`config.mk`:
```
export PLATFORM = asap7
export DESIGN_NAME = fp_div_32
export DESIGN_NICKNAME = d
export VERILOG_FILES = /design/src/rtl/fp_div_pkg.sv /design/src/rtl/fp_div_mant_iter.sv /design/src/rtl/fp_div_32.sv
export SDC_FILE = /design/constraint.sdc
export NUM_CORES = 1
export LEC_CHECK = 0
export BUFFER_PORTS_ARGS = -buffer_cell BUFx2_ASAP7_75t_R
export CORE_UTILIZATION = 66
export CORNER = BC
export CTS_CLUSTER_SIZE = 8
export DETAILED_ROUTE_END_ITERATION = 10
export GPL_TIMING_DRIVEN = 0
export PLACE_DENSITY = 0.86
export SLEW_MARGIN = 10
export SYNTH_ARGS = -nofsm -noshare
export SYNTH_HDL_FRONTEND = slang
export SYNTH_SLANG_ARGS = --single-unit
```
`constraint.sdc`:
```
# times in ps, capacitances in fF
create_clock -name clk -period 1241 [get_ports clk]
set_input_delay 186.15 -clock clk [delete_from_list [all_inputs] [get_ports clk]]
set_output_delay 186.15 -clock clk [all_outputs]
set_load 5 [all_outputs]
```
`src/rtl/fp_div_pkg.sv`:
```
// Shared types and constants for the single-precision divider.
package fp_div_pkg;

  typedef enum logic [1:0] {
    IDLE   = 2'd0,
    UNPACK = 2'd1,
    DIVIDE = 2'd2,
    ROUND  = 2'd3
  } state_t;

  localparam int          BIAS      = 127;
  localparam int          EXP_MAX   = 255;
  localparam logic [31:0] QNAN      = 32'h7FC0_0000;
  localparam int          DIV_ITERS = 26;
  localparam int          LATENCY   = 28;

  // Bit positions inside flags = {invalid, div_by_zero, overflow, underflow}
  localparam int FLAG_INVALID   = 3;
  localparam int FLAG_DIV_ZERO  = 2;
  localparam int FLAG_OVERFLOW  = 1;
  localparam int FLAG_UNDERFLOW = 0;

endpackage

```
`src/rtl/fp_div_mant_iter.sv`:
```
// Restoring mantissa divider: one quotient bit per cycle for ITERS cycles.
// The first step compares the raw dividend against the divisor, so the MSB
// of the quotient is the integer bit of dividend/divisor (range 0.5 .. 2).
module fp_div_mant_iter
  import fp_div_pkg::*;
#(
  parameter int ITERS = DIV_ITERS
) (
  input  logic             clk,
  input  logic             reset,
  input  logic             start,
  input  logic [23:0]      dividend,
  input  logic [23:0]      divisor,
  output logic             done,
  output logic [ITERS-1:0] quotient,
  output logic             sticky
);

  localparam int            CW   = $clog2(ITERS);
  localparam logic [CW-1:0] LAST = CW'(ITERS - 1);

  logic [25:0]      rem_q, rem_d;
  logic [23:0]      div_q, div_d;
  logic [ITERS-1:0] quot_q, quot_d;
  logic [CW-1:0]    cnt_q, cnt_d;
  logic             run_q, run_d;
  logic [25:0]      div_ext;
  logic [25:0]      trial;
  logic             fits;

  // Load operands on start, otherwise do one compare/subtract/shift step.
  always_comb begin
    div_ext = {2'b00, div_q};
    fits    = (rem_q >= div_ext);
    trial   = rem_q - div_ext;
    rem_d   = rem_q;
    div_d   = div_q;
    quot_d  = quot_q;
    cnt_d   = cnt_q;
    run_d   = run_q;
    if (start) begin
      rem_d  = {2'b00, dividend};
      div_d  = divisor;
      quot_d = '0;
      cnt_d  = '0;
      run_d  = 1'b1;
    end else if (run_q) begin
      rem_d  = (fits ? trial : rem_q) << 1;
      quot_d = {quot_q[ITERS-2:0], fits};
      cnt_d  = cnt_q + 1'b1;
      if (cnt_q == LAST) begin
        run_d = 1'b0;
      end
    end
  end

  // Iteration state registers.
  always_ff @(posedge clk or posedge reset) begin
    if (reset) begin
      rem_q  <= '0;
      div_q  <= '0;
      quot_q <= '0;
      cnt_q  <= '0;
      run_q  <= 1'b0;
    end else begin
      rem_q  <= rem_d;
      div_q  <= div_d;
      quot_q <= quot_d;
      cnt_q  <= cnt_d;
      run_q  <= run_d;
    end
  end

  // done is high during the final step; quotient/sticky are complete from the next cycle.
  assign done     = run_q && (cnt_q == LAST);
  assign quotient = quot_q;
  assign sticky   = |rem_q;

endmodule

```
`src/rtl/fp_div_32.sv`:
```
// IEEE-754 single-precision divider, fixed latency, round-to-nearest-even,
// denormals flushed to zero on input and output.
module fp_div_32
  import fp_div_pkg::*;
#(
  parameter int LATENCY = fp_div_pkg::LATENCY
) (
  input  logic        clk,
  input  logic        reset,
  input  logic        start,
  input  logic [31:0] x,
  input  logic [31:0] y,
  output logic        busy,
  output logic        done,
  output logic [31:0] m,
  output logic [3:0]  flags
);

  state_t             state_q, state_d;
  logic [31:0]        x_q, x_d, y_q, y_d;
  logic               sign_q, sign_d;
  logic signed [9:0]  exp_q, exp_d;
  logic               spec_q, spec_d;
  logic [31:0]        spec_m_q, spec_m_d;
  logic [3:0]         spec_flags_q, spec_flags_d;
  logic [31:0]        m_q, m_d;
  logic [3:0]         flags_q, flags_d;
  logic               done_q, done_d;
  logic               busy_q, busy_d;

  logic [7:0]  ex_x, ex_y;
  logic        x_zero, x_inf, x_nan, y_zero, y_inf, y_nan;
  logic        res_sign;
  logic [31:0] inf_word, zero_word;
  logic        unp_spec;
  logic [31:0] unp_m;
  logic [3:0]  unp_flags;

  logic              iter_start, iter_done, iter_sticky;
  logic [DIV_ITERS-1:0] quot;

  logic              norm, guard, sticky_all, round_up;
  logic [23:0]       mant_pre;
  logic [24:0]       mant_sum;
  logic [22:0]       mant_fin;
  logic signed [9:0] e_norm, e_fin;
  logic [31:0]       rnd_m;
  logic [3:0]        rnd_flags;

  assign iter_start = (state_q == UNPACK);

  fp_div_mant_iter #(
    .ITERS(LATENCY - 2)
  ) u_iter (
    .clk     (clk),
    .reset   (reset),
    .start   (iter_start),
    .dividend({1'b1, x_q[22:0]}),
    .divisor ({1'b1, y_q[22:0]}),
    .done    (iter_done),
    .quotient(quot),
    .sticky  (iter_sticky)
  );

  // Classify captured operands and resolve special cases; denormals count as zero.
  always_comb begin
    ex_x      = x_q[30:23];
    ex_y      = y_q[30:23];
    x_zero    = (ex_x == 8'h00);
    y_zero    = (ex_y == 8'h00);
    x_inf     = (ex_x == 8'hFF) && (x_q[22:0] == 23'd0);
    y_inf     = (ex_y == 8'hFF) && (y_q[22:0] == 23'd0);
    x_nan     = (ex_x == 8'hFF) && (x_q[22:0] != 23'd0);
    y_nan     = (ex_y == 8'hFF) && (y_q[22:0] != 23'd0);
    res_sign  = x_q[31] ^ y_q[31];
    inf_word  = {res_sign, 8'(EXP_MAX), 23'd0};
    zero_word = {res_sign, 31'd0};
    unp_spec  = 1'b1;
    unp_m     = '0;
    unp_flags = '0;
    if (x_nan || y_nan || (x_zero && y_zero) || (x_inf && y_inf)) begin
      unp_m                   = QNAN;
      unp_flags[FLAG_INVALID] = 1'b1;
    end else if (x_inf) begin
      unp_m = inf_word;
    end else if (y_inf) begin
      unp_m = zero_word;
    end else if (y_zero) begin
      unp_m                    = inf_word;
      unp_flags[FLAG_DIV_ZERO] = 1'b1;
    end else if (x_zero) begin
      unp_m = zero_word;
    end else begin
      unp_spec = 1'b0;
    end
  end

  // Normalize the 26-bit quotient, round to nearest even, then clamp the exponent.
  always_comb begin
    norm = quot[DIV_ITERS-1];
    if (norm) begin
      mant_pre   = quot[25:2];
      guard      = quot[1];
      sticky_all = quot[0] | iter_sticky;
      e_norm     = exp_q;
    end else begin
      mant_pre   = quot[24:1];
      guard      = quot[0];
      sticky_all = iter_sticky;
      e_norm     = exp_q - 10'sd1;
    end
    round_up = guard & (sticky_all | mant_pre[0]);
    mant_sum = {1'b0, mant_pre} + {24'd0, round_up};
    if (mant_sum[24]) begin
      mant_fin = mant_sum[23:1];
      e_fin    = e_norm + 10'sd1;
    end else begin
      mant_fin = mant_sum[22:0];
      e_fin    = e_norm;
    end
    rnd_flags = '0;
    if (e_fin >= $signed(10'(EXP_MAX))) begin
      rnd_m                    = {sign_q, 8'(EXP_MAX), 23'd0};
      rnd_flags[FLAG_OVERFLOW] = 1'b1;
    end else if (e_fin <= 10'sd0) begin
      rnd_m                     = {sign_q, 31'd0};
      rnd_flags[FLAG_UNDERFLOW] = 1'b1;
    end else begin
      rnd_m = {sign_q, e_fin[7:0], mant_fin};
    end
  end

  // Next-state and output logic for the IDLE/UNPACK/DIVIDE/ROUND sequence.
  always_comb begin
    state_d      = state_q;
    x_d          = x_q;
    y_d          = y_q;
    sign_d       = sign_q;
    exp_d        = exp_q;
    spec_d       = spec_q;
    spec_m_d     = spec_m_q;
    spec_flags_d = spec_flags_q;
    m_d          = m_q;
    flags_d      = flags_q;
    done_d       = 1'b0;
    case (state_q)
      IDLE: begin
        if (start) begin
          x_d     = x;
          y_d     = y;
          state_d = UNPACK;
        end
      end
      UNPACK: begin
        sign_d       = res_sign;
        exp_d        = $signed({2'b00, ex_x}) - $signed({2'b00, ex_y}) + $signed(10'(BIAS));
        spec_d       = unp_spec;
        spec_m_d     = unp_m;
        spec_flags_d = unp_flags;
        state_d      = DIVIDE;
      end
      DIVIDE: begin
        if (iter_done) begin
          state_d = ROUND;
        end
      end
      ROUND: begin
        m_d     = spec_q ? spec_m_q : rnd_m;
        flags_d = spec_q ? spec_flags_q : rnd_flags;
        done_d  = 1'b1;
        state_d = IDLE;
      end
      default: state_d = IDLE;
    endcase
    busy_d = (state_d != IDLE);
  end

  // All control, datapath and output registers; reset returns to an idle, cleared unit.
  always_ff @(posedge clk or posedge reset) begin
    if (reset) begin
      state_q      <= IDLE;
      x_q          <= '0;
      y_q          <= '0;
      sign_q       <= 1'b0;
      exp_q        <= '0;
      spec_q       <= 1'b0;
      spec_m_q     <= '0;
      spec_flags_q <= '0;
      m_q          <= '0;
      flags_q      <= '0;
      done_q       <= 1'b0;
      busy_q       <= 1'b0;
    end else begin
      state_q      <= state_d;
      x_q          <= x_d;
      y_q          <= y_d;
      sign_q       <= sign_d;
      exp_q        <= exp_d;
      spec_q       <= spec_d;
      spec_m_q     <= spec_m_d;
      spec_flags_q <= spec_flags_d;
      m_q          <= m_d;
      flags_q      <= flags_d;
      done_q       <= done_d;
      busy_q       <= busy_d;
    end
  end

  assign busy  = busy_q;
  assign done  = done_q;
  assign m     = m_q;
  assign flags = flags_q;

endmodule

```
Word level (Yosys, flattened, before mapping)
Index checks and enable logic that the tools add are counted.
{ "classes": {"muxes": 42, "bitwise": 4, "n_addsub": 7, "n_lt_le_gt_ge": 3, "reduce_logical": 21, "div": 0, "shifts": 0, "n_eq_ne": 6, "mul": 0} }
{ "ops": {"columns": ["op", "count"], "rows": [
  ["32-bit two-way mux", 6],
  ["26-bit two-way mux", 4],
  ["31-bit two-way mux", 2],
  ["23-bit logical NOT", 2],
  ["23-bit nonzero test", 2],
  ["26-bit by 24-bit >= comparator with 1-bit output", 1],
  ["26-bit OR reduction", 1],
  ["24-bit by 1-bit adder with 25-bit output", 1],
  ["25-bit two-way mux", 1],
  ["25-bit by 24-bit subtractor with 25-bit output", 1],
  ["24-bit two-way mux", 1],
  ["23-bit two-way mux", 1],
  ["10-bit two-way mux", 2],
  ["1-bit two-way mux", 19],
  ["8-bit == test, second input constant", 2],
  ["8-bit logical NOT", 2],
  ["10-bit by 2-bit adder with 10-bit output, second input constant", 1],
  ["9-bit by 8-bit adder with 10-bit output, second input constant", 1],
  ["10-bit by 9-bit >= comparator with 1-bit output, second input constant", 1],
  ["10-bit by 1-bit less-or-equal comparator with 1-bit output, second input constant", 1],
  ["5-bit two-way mux", 2],
  ["10-bit by 2-bit subtractor with 10-bit output, second input constant", 1],
  ["8-bit by 8-bit subtractor with 9-bit output", 1],
  ["2-bit one-hot mux with 4 select lines", 1],
  ["14 further kinds", 26]
]} }
{ "word_totals": {"latchBits": 0, "in_bits": 67, "register_bits": 232, "memories": 0, "wordCells": 100, "mem_bits_rw": 0, "mem_bits_ro": 0, "output_inout_bits": 38} }

Longest topological paths before layout
Gate-level depths: netlist of run 1.
{ "depth": {"depth_word": 11, "ltp_mapped": 17, "ltp_nobuf": 17} }

By module
Synthesis of run 1 repeated with hierarchy kept, for this count alone.
{ "hier_totals": {"hier_cells": 1357, "hier_area_um2": 190.881} }
{ "by_module_without_submodules": {"columns": ["mod", "n_inst", "seq_area_each_um2", "area_per_inst_um2", "cells_per_inst"], "rows": [
  ["fp_div_32", 1, 45.490, 107.863, 783],
  ["fp_div_mant_iter", 1, 31.085, 83.019, 574]
]} }

Least setup slack after synthesis of run 1
OpenSTA, ideal clock, no wires.
{ "synth_path": {"kind": "reg2reg", "start": "reg u_iter.quot_q[2], in the netlist u_iter.quotient[2]", "end": "reg m_q[10], in the netlist m[10]", "setup_slack_ps": 867.5, "t_required_ps": 1225.3, "synth_period_minus_slack_ps": 373.5, "stages_incl_launch_ff": 16, "setup_time_ps": 15.7, "t_arrival_ps": 357.9, "n_path_buf": 4, "cell_sequence": "DFFASRHQNx1 -> OR3x1 -> AOI211x1 -> AND4x2 -> AND3x1 -> BUFx6f -> AND3x1 -> BUFx6f -> AND2x4 -> AO21x1 -> XOR2x2 -> NAND2x2 -> OR5x1 -> BUFx6f -> BUFx12f -> OAI22x1"} }
{ "synth_between": {"elab_chain_cells": 9, "word_cells_on_any_way": 11, "classes_between": "add/sub (1); order compare (2); mux (6); bitwise (2)"} }
{ "synth_rtl": {"columns": ["item", "line", "text"], "rows": [
  ["start: declaration", "fp_div_mant_iter.sv:24", "logic [ITERS-1:0] quot_q, quot_d;"],
  ["start signal: assignment", "fp_div_mant_iter.sv:68", "quot_q <= quot_d;"],
  ["24-bit two-way mux (*)", "fp_div_32.sv:101", "if (norm) begin"],
  ["1-bit OR", "fp_div_32.sv:112", "round_up = guard & (sticky_all | mant_pre[0]);"],
  ["1-bit AND", "fp_div_32.sv:112", null],
  ["24-bit by 1-bit adder with 25-bit output (*)", "fp_div_32.sv:113", "mant_sum = {1'b0, mant_pre} + {24'd0, round_up};"],
  ["10-bit two-way mux", "fp_div_32.sv:114", "if (mant_sum[24]) begin"],
  ["10-bit by 1-bit less-or-equal comparator with 1-bit output", "fp_div_32.sv:125", "end else if (e_fin <= 10'sd0) begin"],
  ["31-bit two-way mux", "fp_div_32.sv:125", null],
  ["31-bit two-way mux (*)", "fp_div_32.sv:122", "if (e_fin >= $signed(10'(EXP_MAX))) begin"],
  ["32-bit two-way mux (*)", "fp_div_32.sv:168", "m_d = spec_q ? spec_m_q : rnd_m;"],
  ["end signal: assignment", "fp_div_32.sv:202", "m_q <= m_d;"],
  ["end: declaration", "fp_div_32.sv:26", "logic [31:0] m_q, m_d;"]
]} }
Mark *: on every way between the ends. The rest lies on a longest branch, timed or not.
A chain may end at the register's enable or synchronous reset.

Worst setup path in the final report of run 1
{ "layout_path": {"start": "reg u_iter.quot_q[2], in the netlist u_iter.quotient[2]", "end": "reg m_q[4], in the netlist m[4]"} }
Same word-level chain as after synthesis.

==> results of run 1 <==
==> worst paths after layout <==
check / startpoint / to / slack, ps / cells past startpoint
min in group asynchronous: reset / done / 129 / 2
worst max-delay path: u_iter.quotient[2] / m[4] / 834 / 15
max in group asynchronous: reset / u_iter.div_q[15] / 987 / 4
worst max register to register: u_iter.quotient[2] / m[4] / 834 / 15
worst min-delay path: m[11] / m[11] / 39 / 1
worst min register to register: m[11] / m[11] / 39 / 1
==> registers in the layout (all words and copies together), names as in the netlist, 4 cells and up <==
name,count
u_iter.quotient,26
u_iter.rem_q,26
exp_q,10
x_q,32
u_iter.cnt_q,5
u_iter.div_q,24
y_q,32
flags,4
m,32
==> layout by cell type (no fill, tap or decap), types with 6 or more instances in the layout <==
cell,synthesis,layout
AO221x1,27,27
NOR2x1,22,22
AO22x1,6,6
AND4x1,29,29
FAx1,7,7
OR3x1,35,35
NAND2x1,139,139
INVx1,154,153
DFFASRHQNx1,202,202
OA21x2,97,97
BUFx8,1,27
AOI21x1,22,22
OAI21x1,18,18
AND2x2,81,81
OR4x1,12,12
AO32x1,11,11
AOI22x1,10,10
BUFx6f,6,6
OA211x2,43,43
AND3x1,63,63
XNOR2x2,87,87
OAI22x1,19,19
AO21x1,55,55
OR2x2,49,49
BUFx2,66,171
TIEHIx1,1,202
MAJx2,12,12
AND5x1,12,12
XOR2x2,16,16
==> power by group through the flow <==
stage	combinational (mW)	clock, mW	sequential [mW]
CTS	1.14	0.186	0.566
global placement	1.12	0	0.574
finish	1.14	0.185	0.566
detailed placement	1.14	0	0.570
floorplan	1.03	0	0.553
global route	1.19	0.194	0.575
==> logic make-up (layout without fill, tap and decap cells) <==
logic type               count (synthesis)  after routing
adder cells (fa/ha/maj)                 19             19
AND/OR/NAND/NOR                        454            454
other                                    1            202
flip-flops                             202            202
AO/OA/AOI/OAI                          318            318
buffers and inverters                  231            369
XOR/XNOR                               103            103
==> per-stage QoR <==
stage	instances	total power, mW	utilization [%]	hold slack (ps)
after floorplan	1529	1.58	-	36.6
after global placement	1757	1.70	73.6	38.0
after detailed placement	1760	1.71	74.0	38.5
after CTS	1791	1.89	75.7	38.8
after global routing	1791	1.95	75.7	39.5
final	1791	1.89	75.7	38.6
==> final cells by class <==
| class | count | area share (%) |
|---|---|---|
| multi-input combinational | 894 | 45.6 |
| tie | 202 | 4.15 |
| clock buffer | 30 | 2.31 |
| buffer | 77 | 3.04 |
| tap | 124 | 1.70 |
| inverter | 154 | 3.18 |
| timing repair buffer | 107 | 4.01 |
| clock inverter | 1 | 0.0411 |
| sequential | 202 | 36.0 |
==> cells in the mapped netlist, drive strengths merged (2+ instances only) <==
| cell type | instances |
|---|---|
| DFFASRHQN | 202 |
| INV | 154 |
| NAND2 | 140 |
| OA21 | 97 |
| XNOR2 | 87 |
| AND2 | 82 |
| BUF | 77 |
| AND3 | 63 |
| AO21 | 55 |
| OR2 | 51 |
| OA211 | 43 |
| OR3 | 36 |
| AND4 | 30 |
| AO221 | 27 |
| AOI21 | 22 |
| NOR2 | 22 |
| OAI22 | 19 |
| OAI21 | 18 |
| XOR2 | 16 |
| AND5 | 12 |
| MAJ | 12 |
| OR4 | 12 |
| AO32 | 11 |
| AOI22 | 10 |
| FA | 7 |
| AO22 | 6 |
| AOI211 | 4 |
| OR5 | 3 |
| AOI221 | 2 |
| NAND3 | 2 |
| OA22 | 2 |
==> per-layer routing <==
| layer | global-route usage [%] | vias up | part of all wire (%) |
|---|---|---|---|
| M6 | 0 | 0 | 0 |
| M3 | 28.5 | 851 | 54 |
| M7 | 0 | - | 0 |
| M2 | 27.8 | 7244 | 32 |
| M4 | 1.91 | 119 | 10 |
| M5 | 2.54 | 2 | 3.3 |
| M1 | - | 4942 | - |
==> flow_summary.yaml, run 1 <==
run_status:
  status: "finished clean"
cells_and_area:
  fin_area_sq_um: 213
  drive_gt1_share_pct: 36.7
  multi_input_area_sq_um: 97.1
  syn_to_final_growth_pct: 13.9
  diodes: 0
  final_nets: 1741
  register_area_sq_um: 76.6
  fill_cells: 1481
synth:
  synth_seq_cells: 202
  synthAdderAreaFrac_pct: 1.61
  ys_seq_area_share_pct: 41.0
  synth_comb_area_leader: "simple AND/OR/NAND/NOR gates"
  async_reset_ff_share_pct: 100
  synthSimpleGateAreaFrac_pct: 22.0
  avgSynthCellArea_sq_um: 0.141
  synthTopCellsByArea: "DFFASRHQNx1 (41%), XNOR2x2 (7.5%), NAND2x1 (6.5%)"
  synth_compound_area_share_pct: 19.5
  netlist_instances: 1328
  synth_area_sq_um: 187
  ys_warn_count: 1
  netlist.area_leader.share_pct: 41.0
  synthXorXnorAreaFrac_pct: 8.84
  yosysUniqueCellTypes: 44
  synth_ff_type: "DFFASRHQNx1"
  synth_area_leader_cell: "DFFASRHQNx1"
floorplan:
  core-area_sq_um: 281
  dieHeight_microns: 18.8
  dieArea_sq_um: 355
  die_w_microns: 18.8
  start_util_pct: 66.5
  placementRows: 62
  num_io_pins: 105
timing:
  min_period_ps: 407
  relSlewSlack_pct: 67.2
  setup_viol: 0
  worst_slew_pin_slew_ps: 105
  fin_ws_ps: 834
  fin_skew_ps: 7.39
  drv_slew: 0
  rsz0062_at_grt: "no"
  max_freq_mhz: 2450
  finalHoldViolCount: 0
  fin_crit_sh_pct: 32.8
  setup_tns_ps: 0
route:
  vias_per_cell: 7.35
  drtIter0Drc: 372
  wl_per_cell_microns: 2.06
  drc_errors: 0
  dr.pass1.iters: 4
  wl_m3_mm: 2.00
  num_vias: 13200
  drt-m2-wl_mm: 1.19
  routed-wl-m4_microns: 368
  ant_nets: 0
  routed_wl_mm: 3.68
setup_path:
  path_class: "reg -> reg"
  required_ps: 1297
  path_cells: "OR3x1, AOI211x1, AND4x2, AND3x1, BUFx6f, AND3x1, BUFx6f, NAND2x1, OAI21x1, XNOR2x2, AO21x1, OR5x1, BUFx6f, BUFx12f, OAI22x1"
  arrival_ps: 464
  start_kind: "register"
  crit_path_top_delay_cell: "DFFASRHQNx1"
  crit_family: "simple AND/OR/NAND/NOR gates"
  worst-path-buf-inv: 4
  endpoint_kind: "register"
  cp_max_fo: 10
  slowest_delay_ps: 58
  crit_top_cell: "BUFx6f"
global_route:
  grt_pass1_wl_mm: 5.95
  grt_max_degree: 57
  grt_pass1_vias: 12200
  grtUsageTotal_pct: 12.5
  overflow: 0
power_and_ir_drop:
  swShare_pct: 39.2
  intPower_mw: 1.15
  p_switching_mw: 0.743
  peakVddDrop_mv: 3.34
  p_clk_share_pct: 9.8
  combPwrFrac_pct: 60.3
  power_leakage_nw: 117
  p_seq_share_pct: 29.9
  power_density_nw_per_um2: 8900
placement:
  hpwl_mm: 2.86
  numPortBuffers: 104
  placed_area_sq_um: 208
  place_ws_ps: 839
  gp_congestion: 0.586
clock_tree:
  cts_tree: "done"
  clockBufferDepth: 3
  cts_setup_buffers: 0
  cts_hold_buf: 0
  post_cts_resized: 0
  path_clk_slew_ps: 10
  htreeDepth: 1
  root_buffer: "BUFx4"
  worstSkewPairLatency_ps: 75
  numCtsBuffers: 29
  cts.sinks: 202
job:
  max-cap-violations: 0
worst_hold_path:
  hold_class: "reg -> reg"
Note: power is estimated with default switching activity, not from simulation.
==> run 2, diff against run 1 <==
--- a/config.mk
+++ b/config.mk
@@ -5,13 +5,14 @@
 export SDC_FILE = /design/constraint.sdc
 export NUM_CORES = 1
 export LEC_CHECK = 0
+export ABC_AREA = 1
 export BUFFER_PORTS_ARGS = -buffer_cell BUFx2_ASAP7_75t_R
-export CORE_UTILIZATION = 66
+export CORE_UTILIZATION = 61
 export CORNER = BC
 export CTS_CLUSTER_SIZE = 8
 export DETAILED_ROUTE_END_ITERATION = 10
 export GPL_TIMING_DRIVEN = 0
-export PLACE_DENSITY = 0.86
+export PLACE_DENSITY = 0.8
 export SLEW_MARGIN = 10
 export SYNTH_ARGS = -nofsm -noshare
 export SYNTH_HDL_FRONTEND = slang
==> constraint.sdc (replaced) <==
# times in ps, capacitances in fF
create_clock -name clk -period 390 [get_ports clk]
set_input_delay 58.5 -clock clk [delete_from_list [all_inputs] [get_ports clk]]
set_output_delay 58.5 -clock clk [all_outputs]
set_load 5 [all_outputs]
==> flow_summary.yaml, run 2 <==
run_status:
  status: "finished clean"
route:
  dr.pass1.iters: 4
  drc_errors: 0
  vias_per_cell: 6.96
  num_vias: 13400
  routed_wl_mm: 3.84
  ant_nets: 0
  wl_per_cell_microns: 1.99
  drtIter0Drc: 327
floorplan:
  dieArea_sq_um: 385
  core-area_sq_um: 309
  num_io_pins: 105
  die_w_microns: 19.6
  start_util_pct: 61.4
  placementRows: 65
  dieHeight_microns: 19.6
clock_tree:
  worstSkewPairLatency_ps: 77
  root_buffer: "BUFx4"
  numCtsBuffers: 29
  cts.sinks: 202
  htreeDepth: 1
  cts_tree: "done"
  post_cts_resized: 0
  path_clk_slew_ps: 11
  clockBufferDepth: 3
cells_and_area:
  stdcell_count: 1930
  drive_gt1_share_pct: 24.3
  final_util_pct: 71.3
  final_cell_mix: "BUFx2 (218), DFFASRHQNx1 (202), TIEHIx1 (202), INVx1 (196), NAND2x1 (169)"
  diodes: 0
  final_nets: 1874
  syn_to_final_growth_pct: 16.2
  mostFrequentLayoutCell: "BUFx2"
setup_path:
  crit_top_cell: "NOR2x1"
  crit_path_top_delay_cell: "DFFASRHQNx1"
  required_ps: 450
  path_cells: "BUFx6f, BUFx6f, OAI21x1, NOR2x1, NAND3x1, NOR2x1, NAND2x2, XOR2x1, NOR2x1, NAND2x1, NOR2x1, AOI21x1, NAND3x2, BUFx6f, OAI21x1"
  cp_max_fo: 10
  arrival_ps: 432
  endpoint_kind: "register"
  reg2regPathDepth: 15
  reg2reg_to: "m[0]"
  regToRegStartpoint: "u_iter.quotient[25]"
  path_class: "reg -> reg"
  slowest_delay_ps: 52
  start_kind: "register"
  r2r_setup_slack_ps: 17
placement:
  place_ws_ps: 22.8
  numPortBuffers: 104
  placed_cells: 1834
  gp_congestion: 0.609
  hpwl_mm: 2.98
global_route:
  grt_pass1_wl_mm: 6.11
  grtUsageTotal_pct: 12.1
  overflow: 0
  grt_max_degree: 84
  grt_pass1_vias: 12300
timing:
  fin_skew_ps: 8.73
  fin_ws_ps: 17.3
  drv_slew: 0
  finalHoldViolCount: 0
  setup_viol: 0
  fin_crit_sh_pct: 95.6
  rsz0062_at_grt: "no"
  relSlewSlack_pct: 50.4
  max_freq_mhz: 2680
  min_period_ps: 373
  worst_slew_pin_slew_ps: 159
  setup_tns_ps: 0
synth:
  ys_seq_area_share_pct: 40.4
  avgSynthCellArea_sq_um: 0.136
  netlist_instances: 1397
  netlist.area_leader.share_pct: 40.4
  synth_seq_cells: 202
  synth_most_common_cell: "DFFASRHQNx1"
  ys_warn_count: 1
  async_reset_ff_share_pct: 100
  synth_area_leader_cell: "DFFASRHQNx1"
  synth_ff_type: "DFFASRHQNx1"
  yosysUniqueCellTypes: 43
  synth_area_sq_um: 190
  yosys-top-cells-count: "DFFASRHQNx1 (202), INVx1 (197), NAND2x1 (169)"
  synthTopCellsByArea: "DFFASRHQNx1 (40%), NAND2x1 (7.8%), NOR2x1 (7.6%)"
worst_hold_path:
  whs_path_depth: 3
  holdCritStartpoint: "x[23]"
  whs_endpoint: "x_q[23]"
  hold_class: "in -> reg"
power_and_ir_drop:
  power_leakage_nw: 111
  peakVddDrop_mv: 7.98
  power_density_nw_per_um2: 28500
job:
  max-cap-violations: 0
## run 2: cell families after synthesis
| logic type | count (synthesis) | share of synthesized area (%) |
|---|---|---|
| simple gates | 466 | 23.1 |
| compound gates | 384 | 21.7 |
| buf+inv | 258 | 7.36 |
| flops | 202 | 40.4 |
| xor+xnor | 74 | 6.27 |
| fa+ha+maj | 12 | 1.10 |
| other cells | 1 | 0.0231 |
## run 2: layout make-up
| cell class | instances | area [sq um] |
|---|---|---|
| fill | 1605 | 88.6 |
| inverter | 199 | 8.81 |
| clock buffer | 29 | 4.86 |
| sequential | 202 | 76.6 |
| buffer | 59 | 5.21 |
| tie | 202 | 8.84 |
| timing repair buffer | 171 | 13.0 |
| multi-input combinational | 936 | 99.1 |
| clock inverter | 2 | 0.219 |
| tap | 130 | 3.79 |
## run 2: stage by stage
stage / instance area [sq um] / hold WS (ps) / total power, mW
2_1_floorplan: 198 / 36.9 / 5.21
3_5_place_dp: 210 / 38.4 / 5.67
6_report: 220 / 5.43 / 6.29
3_3_place_gp: 210 / 38.4 / 5.62
5_1_grt: 220 / 0.864 / 6.50
4_1_cts: 220 / 0.666 / 6.28
## run 2: how the worst max path moves through the flow
stage                     cells past startpoint       end           startpoint
after detailed placement                     15      m[0]  u_iter.quotient[25]
after global routing                         16      m[4]  u_iter.quotient[25]
after global placement                       15      m[0]  u_iter.quotient[25]
after CTS                                    15      m[0]  u_iter.quotient[25]
after floorplan                              18  exp_q[8]              x_q[23]
final                                        15      m[0]  u_iter.quotient[25]
## run 2: metal layers
layer	vias to the layer above	global-route usage (%)	wire, microns
M1	5124	-	-
M3	810	26.5	1990
M2	7415	27.6	1340
M5	2	2.04	97
M6	0	0	0
M7	-	0	0
M4	90	2.68	413
## run 2: power breakdown
| part | internal, mW | switching (mW) |
|---|---|---|
| clock network | 0.326 | 0.271 |
| registers | 1.29 | 0.373 |
| logic | 1.84 | 2.19 |
## run 2: worst max-delay path: cells and delay by family (launching register included)
family / cells / cell delay [ps]
AND/OR/NAND/NOR: 8 / 141
buffers and inverters: 3 / 68
flip-flops: 1 / 52
AO/OA/AOI/OAI: 3 / 49
XOR/XNOR: 1 / 28
## run 2: what timing repair did
| action | CTS | global route |
|---|---|---|
| endpoints found under the hold margin | 64 | 4 |
| hold buffers | 64 | 1 |
| setup buffers | 0 | 0 |
==> run 3, diff against run 2 <==
--- a/config.mk
+++ b/config.mk
@@ -5,7 +5,6 @@
 export SDC_FILE = /design/constraint.sdc
 export NUM_CORES = 1
 export LEC_CHECK = 0
-export ABC_AREA = 1
 export BUFFER_PORTS_ARGS = -buffer_cell BUFx2_ASAP7_75t_R
 export CORE_UTILIZATION = 61
 export CORNER = BC
==> flow_summary.yaml, run 3 (synthesis gave the netlist of run 1 again) <==
power_and_ir_drop:
  p_seq_share_pct: 29.6
  combPwrFrac_pct: 60.7
  p_clk_share_pct: 9.7
  power_density_nw_per_um2: 27900
  p_switching_mw: 2.38
  power_leakage_nw: 122
  swShare_pct: 39.1
  total_power_mw: 6.09
  intPower_mw: 3.71
  peakVddDrop_mv: 6.47
setup_path:
  cp_max_fo: 10
  endpoint_kind: "register"
  start_kind: "register"
  path_class: "reg -> reg"
  required_ps: 449
  arrival_ps: 442
floorplan:
  dieHeight_microns: 19.5
  dieArea_sq_um: 380
  die_w_microns: 19.5
  core-area_sq_um: 301
  start_util_pct: 62.0
  num_io_pins: 105
  placementRows: 64
global_route:
  grt_max_degree: 83
  grt_pass1_vias: 12300
  grt_pass1_wl_mm: 5.96
  overflow: 0
  grtUsageTotal_pct: 11.8
cells_and_area:
  final_cell_mix: "BUFx2 (208), DFFASRHQNx1 (202), TIEHIx1 (202), INVx1 (152), NAND2x1 (137)"
  syn_to_final_growth_pct: 16.6
  final_nets: 1800
  diodes: 0
  drive_gt1_share_pct: 39.0
  mostFrequentLayoutCell: "BUFx2"
job:
  max-cap-violations: 0
worst_hold_path:
  hold_class: "in -> async"
timing:
  setup_tns_ps: 0
  fin_skew_ps: 6.61
  max_freq_mhz: 2610
  min_period_ps: 383
  relSlewSlack_pct: 58.3
  worst_slew_pin_slew_ps: 133
  finalHoldViolCount: 0
  setup_viol: 0
  drv_slew: 0
  fin_ws_ps: 6.89
  fin_crit_sh_pct: 98.2
run_status:
  status: "finished clean"
clock_tree:
  clockBufferDepth: 3
  worstSkewPairLatency_ps: 75
  numCtsBuffers: 29
  root_buffer: "BUFx4"
  cts_tree: "done"
  htreeDepth: 1
  cts.sinks: 202
  path_clk_slew_ps: 11
placement:
  place_ws_ps: -12.3
  numPortBuffers: 104
  gp_congestion: 0.580
  hpwl_mm: 2.85
route:
  vias_per_cell: 7.22
  wl_m3_mm: 2.01
  routed-wl-m4_microns: 380
  drc_errors: 0
  drt-m2-wl_mm: 1.27
  wl_per_cell_microns: 2.04
  dr.pass1.iters: 4
  num_vias: 13400
  routed_wl_mm: 3.79
  drtIter0Drc: 344
  ant_nets: 0
## run 3: area by class of cell
cell class	instances	area [sq um]
Buffer	77	6.50
Timing Repair Buffer	166	13.0
Tap cell	128	3.73
Clock buffer	29	4.86
Clock inverter	2	0.175
Multi-Input combinational cell	894	97.5
Inverter	154	6.81
Fill cell	1664	83.5
Sequential cell	202	76.6
Tie cell	202	8.84
## run 3: timing repair
item | 4_1_cts | 5_1_grt
hold endpoints to repair | 39 | 0
endpoints found under the setup margin | 10 | 15
resized for setup | 0 | 6
setup buffers | 6 | 15
hold buffers | 37 | 0
gates cloned | 0 | 2
pin swaps | 2 | 10
## run 3: final timing paths
path | end | slack, ps | startpoint | depth (start not counted)
hold / removal | m[5] | 6 | reset | 3
min in group clk | x_q[9] | 8 | x[9] | 3
setup reg to reg | m[4] | 7 | u_iter.quotient[25] | 15
hold reg to reg | m[27] | 39 | m[27] | 1
setup / recovery | m[4] | 7 | u_iter.quotient[25] | 15
max in group asynchronous | y_q[9] | 231 | reset | 5
## run 3: power groups by stage
stage	combinational (mW)	clock [mW]	sequential [mW]
2_1_floorplan	3.27	0	1.75
3_3_place_gp	3.58	0	1.82
3_5_place_dp	3.62	0	1.81
4_1_cts	3.65	0.597	1.80
5_1_grt	3.83	0.622	1.83
6_report	3.69	0.594	1.80
## run 3: critical path, stage by stage, from the launching register on
cell and delay, ps:
DFFASRHQNx1 58, BUFx3 20, AND4x1 26, AND2x2 20, XNOR2x2 27, AND4x1 23
AND3x1 20, BUFx6f 16, AND2x4 15, AO21x1 14, XOR2x2 29, NAND2x2 11
OR5x1 38, BUFx6f 18, BUFx12f 15, OAI22x1 11
## run 3: routing by layer
metal | share of wire (%) | vias to the layer above | GRT usage (%)
M6 | 0 | 0 | 0
M3 | 53 | 821 | 25.9
M4 | 10 | 113 | 2.13
M1 | - | 5060 | -
M7 | 0 | - | 0
M2 | 33 | 7401 | 26.5
M5 | 3.3 | 0 | 2.70
## run 3: through the flow
| step | hold slack, ps | cell area [sq um] | std cells | utilization, % |
|---|---|---|---|---|
| finish | 6.01 | 218 | 1854 | 72.3 |
| floorplan | 36.6 | 196 | 1529 | - |
| global route | 4.28 | 218 | 1854 | 72.3 |
| CTS | 5.94 | 216 | 1837 | 71.7 |
| global placement | 38.1 | 207 | 1761 | 68.7 |
| detailed placement | 38.5 | 208 | 1763 | 68.9 |
